Note: the PDK is modified. The flow below ran on IHP SG13G2 with a modified .lib file, in which the cells' delays, pin capacitances and power were randomly rescaled. The results are therefore not those of the original IHP SG13G2. The other PDK files (.lef, .gds, wire RC) are unchanged.

## config.mk

```make
export PLATFORM = ihp-sg13g2
export DESIGN_NAME = apu_frame_sequencer
export DESIGN_NICKNAME = d
export VERILOG_FILES = /design/src/rtl/apu_frame_sequencer.sv
export SDC_FILE = /design/constraint.sdc
export NUM_CORES = 1
export LEC_CHECK = 0
export BUFFER_PORTS_ARGS = -buffer_cell sg13g2_buf_4
export CORE_MARGIN = 24
export CORE_UTILIZATION = 64
export DETAILED_ROUTE_END_ITERATION = 10
export LIB_FILES = /design/modified/sg13g2_stdcell_typ_1p20V_25C.lib
export PLACE_DENSITY = 0.92
export SLEW_MARGIN = 20
export SYNTH_ARGS = -nofsm -noshare
export SYNTH_HDL_FRONTEND = slang
export SYNTH_SLANG_ARGS = --single-unit
```

## constraint.sdc

```tcl
create_clock -name clk -period 2.06 [get_ports clk]
set_input_delay 0.103 -clock clk [delete_from_list [all_inputs] [get_ports clk]]
set_output_delay 0.103 -clock clk [all_outputs]
set_load 0.03 [all_outputs]
```

## src/rtl/apu_frame_sequencer.sv

```systemverilog
// APU frame sequencer: quarter/half-frame clocks and frame IRQ for 4-step and 5-step
// sequences, with parity-delayed sequencer reset and 5-step entry burst on control writes.
module apu_frame_sequencer #(
  parameter int CNT_W     = 16,
  parameter int STEP1     = 7457,
  parameter int STEP2     = 14913,
  parameter int STEP3     = 22371,
  parameter int STEP4_END = 29829,
  parameter int STEP5_END = 37281,
  parameter int DLY_EVEN  = 3,
  parameter int DLY_ODD   = 4
) (
  input  logic       clk,
  input  logic       reset_n,
  input  logic       cpu_en,
  input  logic       write_ctrl,
  input  logic [1:0] ctrl_wdata,
  input  logic       read_status,
  output logic       quarter_frame,
  output logic       half_frame,
  output logic       irq,
  output logic [2:0] step,
  output logic       reset_pending
);

  localparam logic [CNT_W-1:0] P1   = CNT_W'(STEP1);
  localparam logic [CNT_W-1:0] P2   = CNT_W'(STEP2);
  localparam logic [CNT_W-1:0] P3   = CNT_W'(STEP3);
  localparam logic [CNT_W-1:0] P4E  = CNT_W'(STEP4_END);
  localparam logic [CNT_W-1:0] P4M1 = CNT_W'(STEP4_END - 1);
  localparam logic [CNT_W-1:0] P5E  = CNT_W'(STEP5_END);
  localparam logic [2:0]       D_EVEN = 3'(DLY_EVEN);
  localparam logic [2:0]       D_ODD  = 3'(DLY_ODD);

  logic [CNT_W-1:0] cnt;
  logic [CNT_W-1:0] end_cnt;
  logic             mode;
  logic             inhibit;
  logic             irq_flg;
  logic             cpu_odd;
  logic             pend_mode5;
  logic             wrapped;
  logic [2:0]       dly;

  logic at_end;
  logic dly_hit;
  logic burst;
  logic wr;
  logic irq_set;
  logic irq_clr;

  assign end_cnt = mode ? P5E : P4E;
  assign at_end  = (cnt == end_cnt);
  assign dly_hit = (dly == 3'd1);
  // The 5-step entry burst fires on the same strobe that zeroes the counter.
  assign burst   = dly_hit & pend_mode5;
  assign wr      = cpu_en & write_ctrl;

  assign quarter_frame = cpu_en & (burst | (cnt == P1) | (cnt == P2) | (cnt == P3) | at_end);
  assign half_frame    = cpu_en & (burst | (cnt == P2) | at_end);

  assign irq_set = ~mode & ~inhibit &
                   ((cnt == P4M1) | (cnt == P4E) | ((cnt == '0) & wrapped));
  assign irq_clr = inhibit | (cpu_en & read_status) | (wr & ctrl_wdata[0]);

  assign irq           = irq_flg;
  assign reset_pending = (dly != 3'd0);

  always_ff @(posedge clk or negedge reset_n) begin
    if (!reset_n) begin
      cnt     <= '0;
      wrapped <= 1'b0;
      step    <= 3'd0;
    end else if (cpu_en) begin
      if (dly_hit) begin
        cnt     <= '0;
        wrapped <= 1'b0;
        step    <= 3'd0;
      end else if (at_end) begin
        cnt     <= '0;
        wrapped <= 1'b1;
        step    <= 3'd0;
      end else begin
        cnt     <= cnt + CNT_W'(1);
        wrapped <= 1'b0;
        if (cnt == P1)               step <= 3'd1;
        else if (cnt == P2)          step <= 3'd2;
        else if (cnt == P3)          step <= 3'd3;
        else if (mode && cnt == P4E) step <= 3'd4;
      end
    end
  end

  always_ff @(posedge clk or negedge reset_n) begin
    if (!reset_n) begin
      mode       <= 1'b0;
      inhibit    <= 1'b0;
      cpu_odd    <= 1'b0;
      dly        <= 3'd0;
      pend_mode5 <= 1'b0;
    end else if (cpu_en) begin
      cpu_odd <= ~cpu_odd;
      if (write_ctrl) begin
        mode       <= ctrl_wdata[1];
        inhibit    <= ctrl_wdata[0];
        pend_mode5 <= ctrl_wdata[1];
        dly        <= cpu_odd ? D_ODD : D_EVEN;
      end else if (dly != 3'd0) begin
        dly <= dly - 3'd1;
      end
    end
  end

  // Clear wins over set so a read or inhibit write on a set cycle leaves the flag low.
  always_ff @(posedge clk or negedge reset_n) begin
    if (!reset_n) begin
      irq_flg <= 1'b0;
    end else if (irq_clr) begin
      irq_flg <= 1'b0;
    end else if (cpu_en && irq_set) begin
      irq_flg <= 1'b1;
    end
  end

endmodule

```

## ihp-sg13g2_excerpts/config.mk

```make
# Excerpt of ihp-sg13g2/config.mk
# A value set with ?= is a default, which the design's own settings replace.
export DONT_USE_CELLS += \
sg13g2_lgcp_1 \
sg13g2_sighold \
sg13g2_slgcp_1 \
sg13g2_dfrbp_2
export MIN_ROUTING_LAYER    ?= Metal2
export MAX_ROUTING_LAYER    ?= Metal5
```

## ihp-sg13g2_excerpts/tech.lef

```lef
# Excerpt of ihp-sg13g2/lef/sg13g2_tech.lef
LAYER Metal1
  TYPE ROUTING ;
  DIRECTION HORIZONTAL ;
  PITCH 0.42 ;
  WIDTH 0.16 ;
END Metal1
LAYER Metal2
  TYPE ROUTING ;
  DIRECTION VERTICAL ;
  PITCH 0.48 ;
  WIDTH 0.20 ;
END Metal2
LAYER Metal3
  TYPE ROUTING ;
  DIRECTION HORIZONTAL ;
  PITCH 0.42 ;
  WIDTH 0.20 ;
END Metal3
LAYER Metal4
  TYPE ROUTING ;
  DIRECTION VERTICAL ;
  PITCH 0.48 ;
  WIDTH 0.20 ;
END Metal4
LAYER Metal5
  TYPE ROUTING ;
  DIRECTION HORIZONTAL ;
  PITCH 0.42 ;
  WIDTH 0.20 ;
END Metal5
# Excerpt of ihp-sg13g2/lef/sg13g2_stdcell.lef
SITE CoreSite
  CLASS CORE ;
  SIZE 0.48 BY 3.78 ;
END CoreSite
```

## ihp-sg13g2_excerpts/setRC.tcl

```tcl
# Excerpt of ihp-sg13g2/setRC.tcl
# kohm/um and pF/um, for estimates until the routed wires are extracted.
set_layer_rc -layer Metal2 -resistance 2.53519E-03 -capacitance 1.69121E-04
set_layer_rc -layer Metal3 -resistance 1.54329E-03 -capacitance 1.82832E-04
set_layer_rc -layer Metal4 -resistance 6.31424E-04 -capacitance 1.66454E-04
set_layer_rc -layer Metal5 -resistance 6.84051E-04 -capacitance 8.57431E-05
set_wire_rc -signal -resistance 2.07259E-03 -capacitance 1.73072E-04
set_wire_rc -clock -resistance 2.48603E-03 -capacitance 1.44812E-04
```

## ihp-sg13g2_excerpts/modified/cells.lib

```liberty
/* modified .lib: these are not the original PDK's values */
/* An excerpt, not the whole library; the values are the modified ones that the flow read. Cells:
   for some kinds of gate, the type with the most total area after synthesis of the first run. It
   also covers part of the worst setup path after synthesis of the first run. Some of that path's
   arcs have their delay table, with only the index points near the path's slews and loads. The
   other tables are samples, cut to their first index points. Everything else is left out. */
/* /design/modified/sg13g2_stdcell_typ_1p20V_25C.lib (modified) */
library (sg13g2_stdcell_typ_1p20V_25C) {
  delay_model : table_lookup;
  capacitive_load_unit (1,pf);
  leakage_power_unit : "1pW";
  time_unit : "1ns";
  voltage_unit : "1V";
  input_threshold_pct_fall : 50;
  input_threshold_pct_rise : 50;
  nom_voltage : 1.2;
  output_threshold_pct_fall : 50;
  output_threshold_pct_rise : 50;
  slew_lower_threshold_pct_fall : 20;
  slew_lower_threshold_pct_rise : 20;
  slew_upper_threshold_pct_fall : 80;
  slew_upper_threshold_pct_rise : 80;
  power_lut_template (POWER_7x7ds1) {
    variable_1 : input_transition_time;
    variable_2 : total_output_net_capacitance;
  }
  lu_table_template (TIMING_DELAY_7x7ds1) {
    variable_1 : input_net_transition;
    variable_2 : total_output_net_capacitance;
  }
  power_lut_template (passive_POWER_7x1ds1) {
    variable_1 : input_transition_time;
  }
  cell (sg13g2_a21oi_1) {
    area : 9.072;
    cell_leakage_power : 121.346;
    pin (Y) {
      direction : "output";
      function : "!((A1*A2)+B1)";
      timing () {
        related_pin : "A1";
        timing_sense : negative_unate;
        timing_type : combinational;
        cell_rise (TIMING_DELAY_7x7ds1) {
          index_1 ("0.0186, 0.0966, 0.174");
          index_2 ("0.0234, 0.039");
          values ( \
            "0.166194, 0.249924", \
            "0.196381, 0.280506", \
            "0.22176, 0.306956" \
          );
        }
      }
    }
    pin (A1) {
      direction : "input";
      capacitance : 0.00325503;
    }
    pin (A2) {
      direction : "input";
      capacitance : 0.00329345;
    }
    pin (B1) {
      direction : "input";
      capacitance : 0.00310855;
    }
  }
  cell (sg13g2_and2_1) {
    area : 9.072;
    cell_leakage_power : 140.362;
    pin (X) {
      direction : "output";
      function : "(A*B)";
      timing () {
        related_pin : "A";
        timing_sense : positive_unate;
        timing_type : combinational;
        cell_rise (TIMING_DELAY_7x7ds1) {
          index_1 ("0.0186, 0.0966");
          index_2 ("0.001, 0.0234");
          values ( \
            "0.0550269, 0.112118", \
            "0.0817444, 0.139643" \
          );
        }
      }
    }
    pin (A) {
      direction : "input";
      capacitance : 0.00203405;
    }
    pin (B) {
      direction : "input";
      capacitance : 0.0020289;
    }
  }
  cell (sg13g2_buf_1) {
    area : 7.2576;
    cell_leakage_power : 133.484;
    pin (X) {
      direction : "output";
      function : "A";
      timing () {
        related_pin : "A";
        timing_sense : positive_unate;
        timing_type : combinational;
        cell_fall (TIMING_DELAY_7x7ds1) {
          index_1 ("0.0186, 0.0966");
          index_2 ("0.001, 0.0234, 0.039");
          values ( \
            "0.0495364, 0.101418, 0.134208", \
            "0.0803524, 0.133608, 0.16646" \
          );
        }
      }
    }
    pin (A) {
      direction : "input";
      capacitance : 0.00174281;
    }
  }
  cell (sg13g2_dfrbpq_1) {
    area : 48.9888;
    cell_leakage_power : 393.097;
    pin (Q) {
      direction : "output";
      function : "IQ";
      timing () {
        related_pin : "CLK";
        timing_sense : non_unate;
        timing_type : rising_edge;
        cell_fall (TIMING_DELAY_7x7ds1) {
          index_1 ("0.0186, 0.0966");
          index_2 ("0.001, 0.0234");
          values ( \
            "0.141942, 0.192389", \
            "0.176542, 0.227105" \
          );
        }
      }
    }
    pin (CLK) {
      direction : "input";
      capacitance : 0.00282507;
      internal_power () {
        rise_power (passive_POWER_7x1ds1) {
          index_1 ("0.0186, 0.0966");
          values ( \
            "0.00806416, 0.00778216" \
          );
        }
      }
    }
    pin (D) {
      direction : "input";
      capacitance : 0.00144801;
    }
    pin (RESET_B) {
      direction : "input";
      capacitance : 0.00518839;
    }
    ff (IQ,IQN) {
      clear : "RESET_B'";
      clocked_on : "CLK";
      next_state : "D";
    }
  }
  cell (sg13g2_inv_1) {
    area : 5.4432;
    cell_leakage_power : 41.5821;
    pin (Y) {
      direction : "output";
      function : "!(A)";
      timing () {
        related_pin : "A";
        timing_sense : negative_unate;
        timing_type : combinational;
        cell_rise (TIMING_DELAY_7x7ds1) {
          index_1 ("0.0186, 0.0966, 0.174");
          index_2 ("0.001, 0.0234");
          values ( \
            "0.0135727, 0.056032", \
            "0.02629, 0.0840701", \
            "0.0326431, 0.10628" \
          );
        }
      }
    }
    pin (A) {
      direction : "input";
      capacitance : 0.00266673;
    }
  }
  cell (sg13g2_mux2_1) {
    area : 18.144;
    cell_leakage_power : 263.583;
    pin (X) {
      direction : "output";
      function : "(!S*A0)+(S*A1)";
      timing () {
        related_pin : "A0";
        timing_sense : positive_unate;
        timing_type : combinational;
        cell_rise (TIMING_DELAY_7x7ds1) {
          index_1 ("0.0186, 0.0966, 0.174");
          index_2 ("0.001, 0.0234");
          values ( \
            "0.0715415, 0.135491", \
            "0.103701, 0.167952", \
            "0.125585, 0.190644" \
          );
        }
      }
    }
    pin (A0) {
      direction : "input";
      capacitance : 0.00228005;
    }
    pin (A1) {
      direction : "input";
      capacitance : 0.00236538;
    }
    pin (S) {
      direction : "input";
      capacitance : 0.00414125;
    }
  }
  cell (sg13g2_nand4_1) {
    area : 10.8864;
    cell_leakage_power : 98.8975;
    pin (Y) {
      direction : "output";
      function : "!(A*B*C*D)";
      timing () {
        related_pin : "B";
        timing_sense : negative_unate;
        timing_type : combinational;
        cell_fall (TIMING_DELAY_7x7ds1) {
          index_1 ("0.0186, 0.0966");
          index_2 ("0.001, 0.0234");
          values ( \
            "0.0712232, 0.249198", \
            "0.0971045, 0.281225" \
          );
        }
      }
    }
    pin (A) {
      direction : "input";
      capacitance : 0.00321555;
    }
    pin (B) {
      direction : "input";
      capacitance : 0.00337158;
    }
    pin (C) {
      direction : "input";
      capacitance : 0.00339256;
    }
    pin (D) {
      direction : "input";
      capacitance : 0.00335926;
    }
  }
  cell (sg13g2_nor2_1) {
    area : 7.2576;
    cell_leakage_power : 80.4358;
    pin (Y) {
      direction : "output";
      function : "!(A+B)";
      internal_power () {
        related_pin : "B";
        rise_power (POWER_7x7ds1) {
          index_1 ("0.0186, 0.0966");
          index_2 ("0.001, 0.0234");
          values ( \
            "0.00240467, 0.00285444", \
            "0.00231487, 0.00258177" \
          );
        }
      }
    }
    pin (A) {
      direction : "input";
      capacitance : 0.00237173;
    }
    pin (B) {
      direction : "input";
      capacitance : 0.00227687;
    }
  }
  cell (sg13g2_nor2b_2) {
    area : 12.7008;
    pin (Y) {
      direction : "output";
      function : "!(A+!B_N)";
      timing () {
        related_pin : "B_N";
        timing_sense : positive_unate;
        timing_type : combinational;
        cell_rise (TIMING_DELAY_7x7ds1) {
          index_1 ("0.0966, 0.174");
          index_2 ("0.001, 0.0468, 0.078");
          values ( \
            "0.104926, 0.226914, 0.307989", \
            "0.127647, 0.250349, 0.331393" \
          );
        }
      }
    }
    pin (A) {
      direction : "input";
      capacitance : 0.00442389;
    }
    pin (B_N) {
      direction : "input";
      capacitance : 0.00209077;
    }
  }
  cell (sg13g2_o21ai_1) {
    area : 9.072;
    cell_leakage_power : 117.775;
    pin (Y) {
      direction : "output";
      function : "!((A1+A2)*B1)";
      timing () {
        related_pin : "A1";
        timing_sense : negative_unate;
        timing_type : combinational;
        cell_rise (TIMING_DELAY_7x7ds1) {
          index_1 ("0.0186, 0.0966");
          index_2 ("0.001, 0.0234, 0.039");
          values ( \
            "0.0608258, 0.203501, 0.301195", \
            "0.086767, 0.232989, 0.330942" \
          );
        }
      }
    }
    pin (A1) {
      direction : "input";
      capacitance : 0.00300068;
    }
    pin (A2) {
      direction : "input";
      capacitance : 0.00297313;
    }
    pin (B1) {
      direction : "input";
      capacitance : 0.00285657;
    }
  }
  cell (sg13g2_or4_2) {
    area : 16.3296;
    cell_leakage_power : 187.094;
    pin (X) {
      direction : "output";
      function : "(A+B+C+D)";
      timing () {
        related_pin : "A";
        timing_sense : positive_unate;
        timing_type : combinational;
        cell_rise (TIMING_DELAY_7x7ds1) {
          index_1 ("0.0186, 0.0966");
          index_2 ("0.001, 0.0468, 0.078");
          values ( \
            "0.0683891, 0.134937, 0.17397", \
            "0.108327, 0.175094, 0.214095" \
          );
        }
      }
    }
    pin (A) {
      direction : "input";
      capacitance : 0.00223409;
    }
    pin (B) {
      direction : "input";
      capacitance : 0.00217076;
    }
    pin (C) {
      direction : "input";
      capacitance : 0.00214324;
    }
    pin (D) {
      direction : "input";
      capacitance : 0.00206891;
    }
  }
  cell (sg13g2_xor2_1) {
    area : 14.5152;
    cell_leakage_power : 153.398;
    pin (X) {
      direction : "output";
      function : "(A^B)";
      timing () {
        related_pin : "A";
        timing_sense : non_unate;
        timing_type : combinational;
        cell_rise (TIMING_DELAY_7x7ds1) {
          index_1 ("0.0186, 0.0966, 0.174");
          index_2 ("0.001, 0.0234");
          values ( \
            "0.0505045, 0.163974", \
            "0.0751121, 0.19244", \
            "0.090171, 0.216402" \
          );
        }
      }
      internal_power () {
        related_pin : "B";
        rise_power (POWER_7x7ds1) {
          index_1 ("0.0186, 0.0966, 0.174");
          index_2 ("0.001, 0.0234, 0.039");
          values ( \
            "0.00705047, 0.00663504, 0.00642026", \
            "0.00635904, 0.00630396, 0.0061652", \
            "0.00620461, 0.00622563, 0.00612379" \
          );
        }
      }
    }
    pin (A) {
      direction : "input";
      capacitance : 0.00505584;
    }
    pin (B) {
      direction : "input";
      capacitance : 0.00451934;
    }
  }
}
```

Results with the modified .lib:
After elaboration in Yosys (flattened, before gate mapping)
Index checks and enable logic that the tools add are counted.

Register bits: 27. Input bits: 7. Word-level logic and storage cells: 65.

Add/sub/neg operators: 2. Equality and inequality tests: 7. Muxes and demuxes: 16. Bitwise logic cells: 22. Reduce and logical (&&, ||, !) cells: 10.

Operator list (count): equality test 16 x 15 -> 1 bit, second input constant (3); 2-to-1 mux 16 bit (3); 2-to-1 mux 3 bit (9); adder 16 x 1 -> 16 bit, second input constant (1); equality test 16 x 13 -> 1 bit, second input constant (1); equality test 16 x 14 -> 1 bit, second input constant (1); equality test 16 bit (1); zero test 16 bit (1); bitwise OR 1 bit (10); AND 1 bit (9); AND reduction 2 bit (3); nonzero test 6 bit (1); 2-to-1 mux 1 bit (4); nonzero test 2 bit (2); equality test 3 x 1 -> 1 bit, second input constant (1); inverter 1 bit (3); nonzero test 3 bit (1); subtractor 3 x 1 -> 3 bit, second input constant (1); logical AND 1 bit (2).

Logic depth before layout (Yosys ltp)
Gate-level depths: netlist of the first run.

Depth after elaboration: 8. Mapped depth: 7.

Least setup slack after synthesis of the first run
No wires, ideal clock.

Path kind: register to output. From: register cnt[8]. To: output quarter_frame. Arrival time: 969 ps. Data required time: 1957 ps. Setup slack: 988 ps. Stages on the path, launching flop included: 8. Buffers on the path: 1. Path through: dfrbpq_1 > buf_1 > nor3_1 > nor2b_2 > nand4_1 > nand2_1 > nor2_1 > a21oi_1.

Cells in the longest elaborated chain, start to end: 6. Elaborated cells between the ends (all ways): 9.

Ends and longest elaborated chain: start: declaration (RTL line 35) `logic [CNT_W-1:0] cnt;`; start signal: assignment (RTL line 84) `cnt <= cnt + CNT_W'(1);`; equality test 16 x 13 -> 1 bit (RTL line 59) `assign quarter_frame = cpu_en & (burst | (cnt == P1) | (cnt == P2) | (cnt == P3) | at_end);`; bitwise OR 1 bit (3 in a row) (RTL line 59); bitwise OR 1 bit * (RTL line 59); AND 1 bit * (RTL line 59); end: declaration (RTL line 19) `output logic quarter_frame,`.

Every way passes the cells marked *; elsewhere a longest branch is shown, timed or not.

Worst setup path in the final report of the first run
From: register cnt[0]. To: output quarter_frame.

The elaborated chain is that of the path after synthesis.

Cells and area after synthesis of the first run, for the excerpt's cell types
Cells by type: dfrbpq_1 (count 27, total area 1322.7 um^2); nor2_1 (count 24, total area 174.2 um^2); xor2_1 (count 10, total area 145.2 um^2); nand4_1 (count 11, total area 119.8 um^2); o21ai_1 (count 13, total area 117.9 um^2); inv_1 (count 12, total area 65.3 um^2); a21oi_1 (count 6, total area 54.4 um^2); mux2_1 (count 3, total area 54.4 um^2); buf_1 (count 7, total area 50.8 um^2); or4_2 (count 2, total area 32.7 um^2); nor2b_2 (count 2, total area 25.4 um^2); and2_1 (count 2, total area 18.1 um^2); types not in the excerpt (20) (count 67, total area 723.8 um^2); total (count 186, total area 2904.7 um^2).

Cell delays on the worst setup path before layout of the first run
No wires, ideal clock.

Path kind: register to output. Launch clock arrival: 0.0000 ns.

Arcs: dfrbpq_1 (timing arc CLK -> Q, edges rise -> fall, input slew 0.0000 ns, output load 0.0017 pF, arc delay 0.1353 ns, output arrival 0.1353 ns); buf_1 (timing arc A -> X, edges fall -> fall, input slew 0.0152 ns, output load 0.0195 pF, arc delay 0.0911 ns, output arrival 0.2264 ns); nor3_1 (timing arc C -> Y, edges fall -> rise, input slew 0.0643 ns, output load 0.0056 pF, arc delay 0.1004 ns, output arrival 0.3268 ns); nor2b_2 (timing arc B_N -> Y, edges rise -> rise, input slew 0.1034 ns, output load 0.0137 pF, arc delay 0.1409 ns, output arrival 0.4677 ns); nand4_1 (timing arc B -> Y, edges rise -> fall, input slew 0.0721 ns, output load 0.0124 pF, arc delay 0.1812 ns, output arrival 0.6489 ns); nand2_1 (timing arc B -> Y, edges fall -> rise, input slew 0.1817 ns, output load 0.0023 pF, arc delay 0.0730 ns, output arrival 0.7220 ns); nor2_1 (timing arc B -> Y, edges rise -> fall, input slew 0.0534 ns, output load 0.0055 pF, arc delay 0.0396 ns, output arrival 0.7616 ns); a21oi_1 (timing arc A1 -> Y, edges fall -> rise, input slew 0.0328 ns, output load 0.0300 pF, arc delay 0.2072 ns, output arrival 0.9688 ns).

Arrival time: 0.9688 ns. Data required time: 1.9570 ns. Setup slack: 0.9882 ns.

Results with the modified .lib:
==> out/metrics.cfg, run 1 <==
[global_route]
grt_pass1_wl_mm=8.337
grt_remaining_overflow=0
grt_usage_pct=5.368
grt_max_degree=9
grt_pass1_vias=1329
grt_antenna_before_repair=0

[drt]
route.metal4.wl_um=303
wl_metal3_mm=1.950
wl_mm=5.024
post-route-drc-count=0
ant_nets=0
drtIter0Drc=134
wl_metal2_mm=2.747
routed_via_density=6.596
firstDrtPassIters=6
vias=1372
routedWlPerCell_um=24.15

[logic_synthesis]
post_synth_xor_area_fraction_pct=6.496
synthCells=186
synth_cell_types=32
synth_area_mm2=0.002905
synth_seq_area_share_pct=45.54
muxShareOfSynthArea_pct=1.874
synthSimpleGateAreaFrac_pct=30.05
syn_area_per_cell_um2=15.62
ys.flop_type=dfrbpq_1
syn-num-nets=193
synth_compound_area_share_pct=9.677
synth-seq-cells=27
synth_comb_area_leader=simple AND/OR/NAND/NOR gates
ys_warn_count=1

[worst_setup_path]
path_max_fanout=5
critical-path-max-stage-delay_ns=0.34
setup.worst_path.end_class=primary output
crit_slowest_cell=nand4_1
crit_arrival_ns=1.46
cp_num_buf_inv=2
crit_chain=inv_1, nor4_1, nand4_1, nand2_1, nor2_1, a21oi_1, buf_4
critPathTopFamily=simple AND/OR/NAND/NOR gates
startpoint_type=register
cp_data_required_time_ns=1.96
crit_type=reg2out

[timing]
tns_ns=0
fmax_mhz=641.4
timing.final.crit_share_pct=75.69
drv_fanout=0
setup_ws_ns=0.5008
drv_slew=0
worst_pin_slew_ns=0.3305
rsz0062_at_grt=false
skew_ns=0.006906
min_period_ns=1.559
hold_viol=0
max_slew_margin_pct=86.82
hold_ws_ns=0.09657
setup_viol=0

[clocking]
htree_levels=2
cts-root-buf=buf_2
ctsResizeCount=0
post-cts-setup-buffers=0
numCtsBuffers=5
cts_sinks=27
clock_path_buffers=2
postCtsHoldBufs=0
clock_latency_ns=0.18
clk_pin_slew_ns=0.07
cts_tree=done

[finish]
diodes=0
nNetsFinal=216
final_common_cell=dfrbpq_1
utilization_pct=72.27
areaGrowthSynthToFinish_pct=7.433
fillers=189
layout_common_cells=dfrbpq_1, nor2_1, nand2_1, buf_4, o21ai_1
finish.instance_area_mm2=0.003121
drive_above_1_share_pct=13.94

[die]
num_rows=17
die_x_um=115.4
dieArea_mm2=0.01331
initial_core_util_pct=67.27
taps=0
dieHeight_um=115.4
core_area_mm2=0.004318
ios=14

[placed_design]
dp_hpwl_mm=4.141
gp_congestion=0.4467
io_buffers=13
pre_cts_slack_ns=0.7513
place_area_mm2=0.003061

[pwr]
p_leak_nw=74.38
ir_drop_v=0.004493
power_density_mw_per_mm2=348.1

[job]
cap_violations=0

[status]
status=finished clean

[worst_hold_path]
min_path_type=in2async

[Yosys cell counts (all sizes together) (4+ instances only)]
cell type / number / area, um2
nor3: 9 / 96.16
nand4: 11 / 119.8
inv: 12 / 65.32
buf: 9 / 119.8
nor2: 26 / 196.0
o21ai: 13 / 117.9
xor2: 10 / 145.2
nor4: 5 / 54.43
a21oi: 7 / 68.95
nand2: 15 / 112.5
a21o: 4 / 50.80
a22oi: 4 / 43.39
dfrbpq: 27 / 1323
nand3: 7 / 63.50
nor2b: 5 / 52.62
nand2b: 5 / 45.36
[state kept, by name, summed over array words and instances (netlist names)]
register	cells
cnt	16
pend_mode5	1
inhibit	1
dly	3
irq	1
wrapped	1
cpu_odd	1
step	3
[where the power goes]
group,internal [mW],switching (mW),total (mW)
clock network,0.0743,0.0997,0.174
logic,0.124,0.151,0.275
registers,0.584,0.0528,0.637
total,0.783,0.304,1.09
[per-stage QoR]
step	instances	total power, mW
3_3_place_gp	202	0.8944
6_report	208	1.086
5_1_grt	208	1.145
3_5_place_dp	202	0.9194
4_1_cts	208	1.090
2_1_floorplan	186	0.8571
[area by class of cell]
type                            count  area, um2  area share, %
Sequential cell                    27       1323          42.38
Timing Repair Buffer               25      275.8          8.837
Inverter                           12      65.32          2.093
Multi-Input combinational cell    138       1397          44.77
Clock buffer                        6      59.88          1.919
[per-layer routing]
| layer | global-route usage, % | up-vias | part of all wire, % |
|---|---|---|---|
| Metal3 | 7.442 | 60 | 39 |
| Metal4 | 0.2732 | 3 | 6.0 |
| Metal1 | - | 706 | - |
| Metal2 | 14.65 | 603 | 55 |
| Metal5 | 0 | - | 0.44 |
[kinds of logic (layout without fill, tap and decap cells)]
logic type | count (synthesis) | in the layout
AOI/OAI and AO/OA | 28 | 28
xor gates and xnor gates | 13 | 13
buffers and inverters | 21 | 43
DFF | 27 | 27
muxes | 3 | 3
and+or+nand+nor | 94 | 94
[path summary, 6_finish.rpt]
kind                       cells past startpoint           startpoint  slack [ns]                   to
min reg2reg                                    1  inhibit$_DFFE_PN0P_        0.25      irq$_DFFE_PN0P_
max reg2reg                                    6   cnt[0]$_DFFE_PN0P_        0.74  step[0]$_DFFE_PN0P_
min                                            1              reset_n         0.1   cnt[6]$_DFFE_PN0P_
min in group clk                               2        ctrl_wdata[0]        0.10  inhibit$_DFFE_PN0P_
max in group asynchronous                      4              reset_n        1.40  cnt[12]$_DFFE_PN0P_
max                                            7   cnt[0]$_DFFE_PN0P_        0.50        quarter_frame
Note: power is estimated with default switching activity, not from simulation.
==> run 2: changes to the inputs <==
--- a/config.mk
+++ b/config.mk
@@ -7,10 +7,10 @@
 export LEC_CHECK = 0
 export BUFFER_PORTS_ARGS = -buffer_cell sg13g2_buf_4
 export CORE_MARGIN = 24
-export CORE_UTILIZATION = 64
+export CORE_UTILIZATION = 53
 export DETAILED_ROUTE_END_ITERATION = 10
 export LIB_FILES = /design/modified/sg13g2_stdcell_typ_1p20V_25C.lib
-export PLACE_DENSITY = 0.92
+export PLACE_DENSITY = 0.82
 export SLEW_MARGIN = 20
 export SYNTH_ARGS = -nofsm -noshare
 export SYNTH_HDL_FRONTEND = slang
==> constraint.sdc (replaced) <==
create_clock -name clk -period 1.4 [get_ports clk]
set_input_delay 0.07 -clock clk [delete_from_list [all_inputs] [get_ports clk]]
set_output_delay 0.07 -clock clk [all_outputs]
set_load 0.03 [all_outputs]
Results with the modified .lib:
==> out/metrics.cfg, run 2 (same netlist as run 1, synthesis figures left out) <==
[status]
status=finished clean

[timing]
setup_ws_ns=0.1329
fmax_mhz=789.2
tns_ns=0
rsz0062_at_grt=false
timing.final.crit_share_pct=90.51
hold_viol=0
min_period_ns=1.267
drv_fanout=0
skew_ns=0.005094
max_slew_margin_pct=89.94
setup_viol=0
worst_pin_slew_ns=0.2521
drv_slew=0

[clocking]
postCtsHoldBufs=0
numCtsBuffers=5
cts_tree=done
cts-root-buf=buf_4
clock_latency_ns=0.18
htree_levels=2
clock_path_buffers=2
cts_sinks=27
clk_pin_slew_ns=0.05

[die]
dieArea_mm2=0.01489
ios=14
core_area_mm2=0.005030
initial_core_util_pct=57.76
die_x_um=122.0
dieHeight_um=122.0
num_rows=18
taps=0

[finish]
multi_input_area_mm2=0.001408
final_common_cell=dfrbpq_1
drive_above_1_share_pct=14.83
areaGrowthSynthToFinish_pct=9.057
largestRegisters=cnt x16, dly x3, step x3
diodes=0
layout_common_cells=dfrbpq_1, nor2_1, buf_4
fillers=258
nNetsFinal=217
ff_latch_area_mm2=0.001323
largest_reg_flops=16
largest-register=cnt

[worst_setup_path]
crit_type=reg2out
setup.worst_path.end_class=primary output
path_max_fanout=5
cp_num_buf_inv=2
crit_slowest_cell=dfrbpq_1
cp_data_required_time_ns=1.33
critical-path-max-stage-delay_ns=0.21
crit_chain=inv_1, nor4_2, nand4_1, a21o_1, a21oi_1, buf_4
startpoint_type=register
crit_arrival_ns=1.20
critPathTopFamily=simple AND/OR/NAND/NOR gates

[worst_hold_path]
min_path_type=in2reg

[global_route]
grt_antenna_before_repair=0
grt_usage_pct=5.246
grt_pass1_wl_mm=8.582
grt_max_degree=9
grt_remaining_overflow=0
grt_pass1_vias=1401

[drt]
ant_nets=0
drtIter0Drc=126
routed_via_density=6.909
post-route-drc-count=0
routedWlPerCell_um=25.54
firstDrtPassIters=4
vias=1444
wl_mm=5.338

[placed_design]
pre_cts_slack_ns=0.1914
io_buffers=13
dp_hpwl_mm=4.220
gp_congestion=0.5034

[pwr]
power_density_mw_per_mm2=534.1
ir_drop_v=0.002989
p_leak_nw=102.6

[job]
cap_violations=0

-- run 2: changes by cell type in the layout (fill, tap and decap cells not counted), sizes merged --
| cell | previous run | this run |
|---|---|---|
| buf | 31 | 32 |
-- run 2: cell type report --
cell class              instances  area share [%]
flip-flops and latches         27           41.75
multi-input cells             138           44.44
repair buffers                 26           8.992
clock buffers                   6           2.749
inverters                      12           2.062
-- run 2: routing by layer --
metal | GRT usage, % | wire [um] | part of all wire (%)
Metal5 | 0 | 14 | 0.26
Metal4 | 0.03218 | 425 | 8.0
Metal3 | 8.105 | 2244 | 42
Metal2 | 13.48 | 2654 | 50
-- run 2: worst paths after layout --
path                                       end  cells past startpoint                start  slack, ns
hold / removal             inhibit$_DFFE_PN0P_                      2        ctrl_wdata[0]       0.07
setup / recovery                 quarter_frame                      6   cnt[0]$_DFFE_PN0P_       0.13
hold reg to reg                irq$_DFFE_PN0P_                      1  inhibit$_DFFE_PN0P_       0.24
max in group asynchronous   cnt[1]$_DFFE_PN0P_                      3              reset_n       0.90
setup reg to reg           cnt[15]$_DFFE_PN0P_                      6   cnt[1]$_DFFE_PN0P_       0.16
min in group asynchronous   dly[0]$_DFFE_PN0P_                      1              reset_n       0.09
-- run 2: stage by stage --
step           power (mW)  utilization [%]  cells  cell area [um2]  hold slack [ns]
2_1_floorplan       1.261                -    186             2905           0.1592
3_3_place_gp        1.326            60.89    202             3063           0.2169
3_5_place_dp        1.351            60.89    202             3063           0.2272
4_1_cts             1.691            62.63    208             3150          0.05862
5_1_grt             1.776            62.99    209             3168          0.05615
6_report            1.692            62.99    209             3168          0.06659
-- run 2: where the power goes --
group / switching, mW / internal [mW]
registers: 0.0862 / 0.865
clock network: 0.159 / 0.177
logic: 0.218 / 0.187
total: 0.463 / 1.23
-- run 2: what timing repair did --
item | CTS | global route
resized for setup | 0 | 1
endpoints found under the setup margin | 0 | 2
setup buffers | 0 | 1
==> run 3: changes to the inputs <==
--- a/config.mk
+++ b/config.mk
@@ -5,12 +5,14 @@
 export SDC_FILE = /design/constraint.sdc
 export NUM_CORES = 1
 export LEC_CHECK = 0
+export ABC_AREA = 1
 export BUFFER_PORTS_ARGS = -buffer_cell sg13g2_buf_4
 export CORE_MARGIN = 24
-export CORE_UTILIZATION = 53
+export CORE_UTILIZATION = 54
 export DETAILED_ROUTE_END_ITERATION = 10
 export LIB_FILES = /design/modified/sg13g2_stdcell_typ_1p20V_25C.lib
-export PLACE_DENSITY = 0.82
+export PLACE_DENSITY = 0.77
+export SETUP_SLACK_MARGIN = 0.1
 export SLEW_MARGIN = 20
 export SYNTH_ARGS = -nofsm -noshare
 export SYNTH_HDL_FRONTEND = slang
Results with the modified .lib:
==> out/metrics.cfg, run 3 <==
[pwr]
switching_share_pct=30.30
clkPwrFrac_pct=18.2
p_int_mw=1.279
power_mw=1.835
p_leak_nw=104.4
p_switching_uw=556.2
power_density_mw_per_mm2=532.7
seqPwrFrac_pct=54.1
combPwrFrac_pct=27.7
ir_drop_v=0.004940

[drt]
routed_via_density=5.821
drtIter0Drc=119
vias=1630
ant_nets=0
post-route-drc-count=0
wl_mm=5.456
routedWlPerCell_um=19.49
firstDrtPassIters=4

[logic_synthesis]
ys_warn_count=1
syn-num-nets=263
synth-seq-cells=27
synth_cell_types=26
syn_area_per_cell_um2=12.25
yosysMostFrequentCell=nor2_1
synthCells=256
synth_area_mm2=0.003135
synth_seq_area_share_pct=42.19
yosys-top-cells-count=nor2_1, inv_1, nor3_1
synth_largest_area_cell=dfrbpq_1
ys.flop_type=dfrbpq_1
synth_top_cells_by_area=dfrbpq_1, nor2_1, inv_1
synth_top_area_share_pct=42.19

[global_route]
grt_usage_pct=5.197
grt_antenna_before_repair=0
grt_pass1_wl_mm=9.324
grt_pass1_vias=1620
grt_remaining_overflow=0
grt_max_degree=9

[job]
cap_violations=0

[timing]
drv_slew=0
fmax_mhz=860.3
hold_ws_ns=0.02301
skew_ns=0.003529
tns_ns=0
rsz0062_at_grt=false
timing.final.crit_share_pct=83.03
hold_viol=0
drv_fanout=0
setup_viol=0
min_period_ns=1.162
max_slew_margin_pct=87.73
setup_ws_ns=0.2376
worst_pin_slew_ns=0.3076

[clocking]
htree_levels=2
cts_tree=done
clock_path_buffers=2
cts-root-buf=buf_4
clock_latency_ns=0.18
postCtsHoldBufs=0
post-cts-setup-buffers=0
ctsResizeCount=0
cts_sinks=27
clk_pin_slew_ns=0.05
numCtsBuffers=5

[finish]
fillers=312
drive_above_1_share_pct=11.43
ff_latch_area_mm2=0.001323
layout_common_cells=nor2_1, inv_1, nor3_1
utilization_pct=63.26
nNetsFinal=288
finish.instance_area_mm2=0.003446
fin_cells=280
largestRegisters=cnt x16, dly x3, step x3
areaGrowthSynthToFinish_pct=9.896
final_common_cell=nor2_1
largest-register=cnt
diodes=0
largest_reg_flops=16
multi_input_area_mm2=0.001497

[worst_hold_path]
min_path_type=in2reg

[die]
dieArea_mm2=0.01542
die_x_um=124.2
num_rows=19
initial_core_util_pct=57.56
core_area_mm2=0.005447
dieHeight_um=124.2
ios=14
taps=0

[worst_setup_path]
crit_type=reg2reg
crit_chain=nand2_2, nor2b_2, nand3_1, nor4_2, nand3_1, nor2_2, nor2_1, nor3_2
crit_top_cell=nand3_1
cp_data_required_time_ns=1.47
path_max_fanout=6
setup.worst_path.end_class=register
crit_arrival_ns=1.23
critical-path-max-stage-delay_ns=0.22
startpoint_type=register
crit_slowest_cell=dfrbpq_1

[placed_design]
dp_hpwl_mm=4.394
io_buffers=13
pre_cts_slack_ns=0.2887
placed_cells=274
place_area_mm2=0.003355
gp_congestion=0.5268

[status]
status=finished clean

[run 3: cell types whose count changed after synthesis, sizes merged, moves of 4 or more]
cell | previous run | this run
buf | 9 | 2
inv | 12 | 54
nand4 | 11 | 2
nor2 | 26 | 66
xor2 | 10 | 2
nor3 | 9 | 32
o21ai | 13 | 4
nand2b | 5 | 0
nand3 | 7 | 11
nand2 | 15 | 26
[run 3: per-layer routing]
layer	track usage, %	vias to the layer above	part of all wire [%]	routed length [um]
Metal1	-	878	-	-
Metal2	12.96	702	50	2752
Metal3	8.211	48	45	2463
Metal4	0.1788	2	4.3	233
Metal5	0	-	0.13	7
[run 3: worst max-delay path, delay by kind of cell, from the launching register on]
family / cells / cell delay (ns)
AND/OR/NAND/NOR: 8 / 0.82
flip-flops: 1 / 0.22
[run 3: cell type report]
cell class	count	area share (%)
clock buffer	6	2.528
inverter	54	8.636
multi-input combinational	173	43.44
sequential	27	38.39
timing repair buffer	20	7.004
[run 3: worst paths after layout]
check,from,end,slack (ns),depth (start not counted)
worst max-delay path,cnt[2]$_DFFE_PN0P_,cnt[15]$_DFFE_PN0P_,0.24,8
worst min-delay path,cpu_en,cpu_odd$_DFFE_PN0P_,0.02,2
worst max register to register,cnt[2]$_DFFE_PN0P_,cnt[15]$_DFFE_PN0P_,0.24,8
worst min register to register,cpu_odd$_DFFE_PN0P_,cpu_odd$_DFFE_PN0P_,0.25,1
max in group asynchronous,reset_n,cnt[12]$_DFFE_PN0P_,0.91,3
min in group asynchronous,reset_n,cpu_odd$_DFFE_PN0P_,0.07,1
[run 3: kinds of logic after synthesis]
kind of cell,after synthesis,share of synthesized area [%]
flops,27,42.19
buf+inv,56,10.19
compound gates,19,6.131
xor+xnor,2,0.9260
simple gates,152,40.57
[run 3: power groups by stage]
stage | combinational [mW] | sequential, mW | clock (mW)
final | 0.508 | 0.993 | 0.334
after global placement | 0.501 | 0.993 | 0
after CTS | 0.503 | 0.990 | 0.343
after global routing | 0.571 | 1.01 | 0.372
after detailed placement | 0.500 | 1.00 | 0
after floorplan | 0.335 | 0.987 | 0
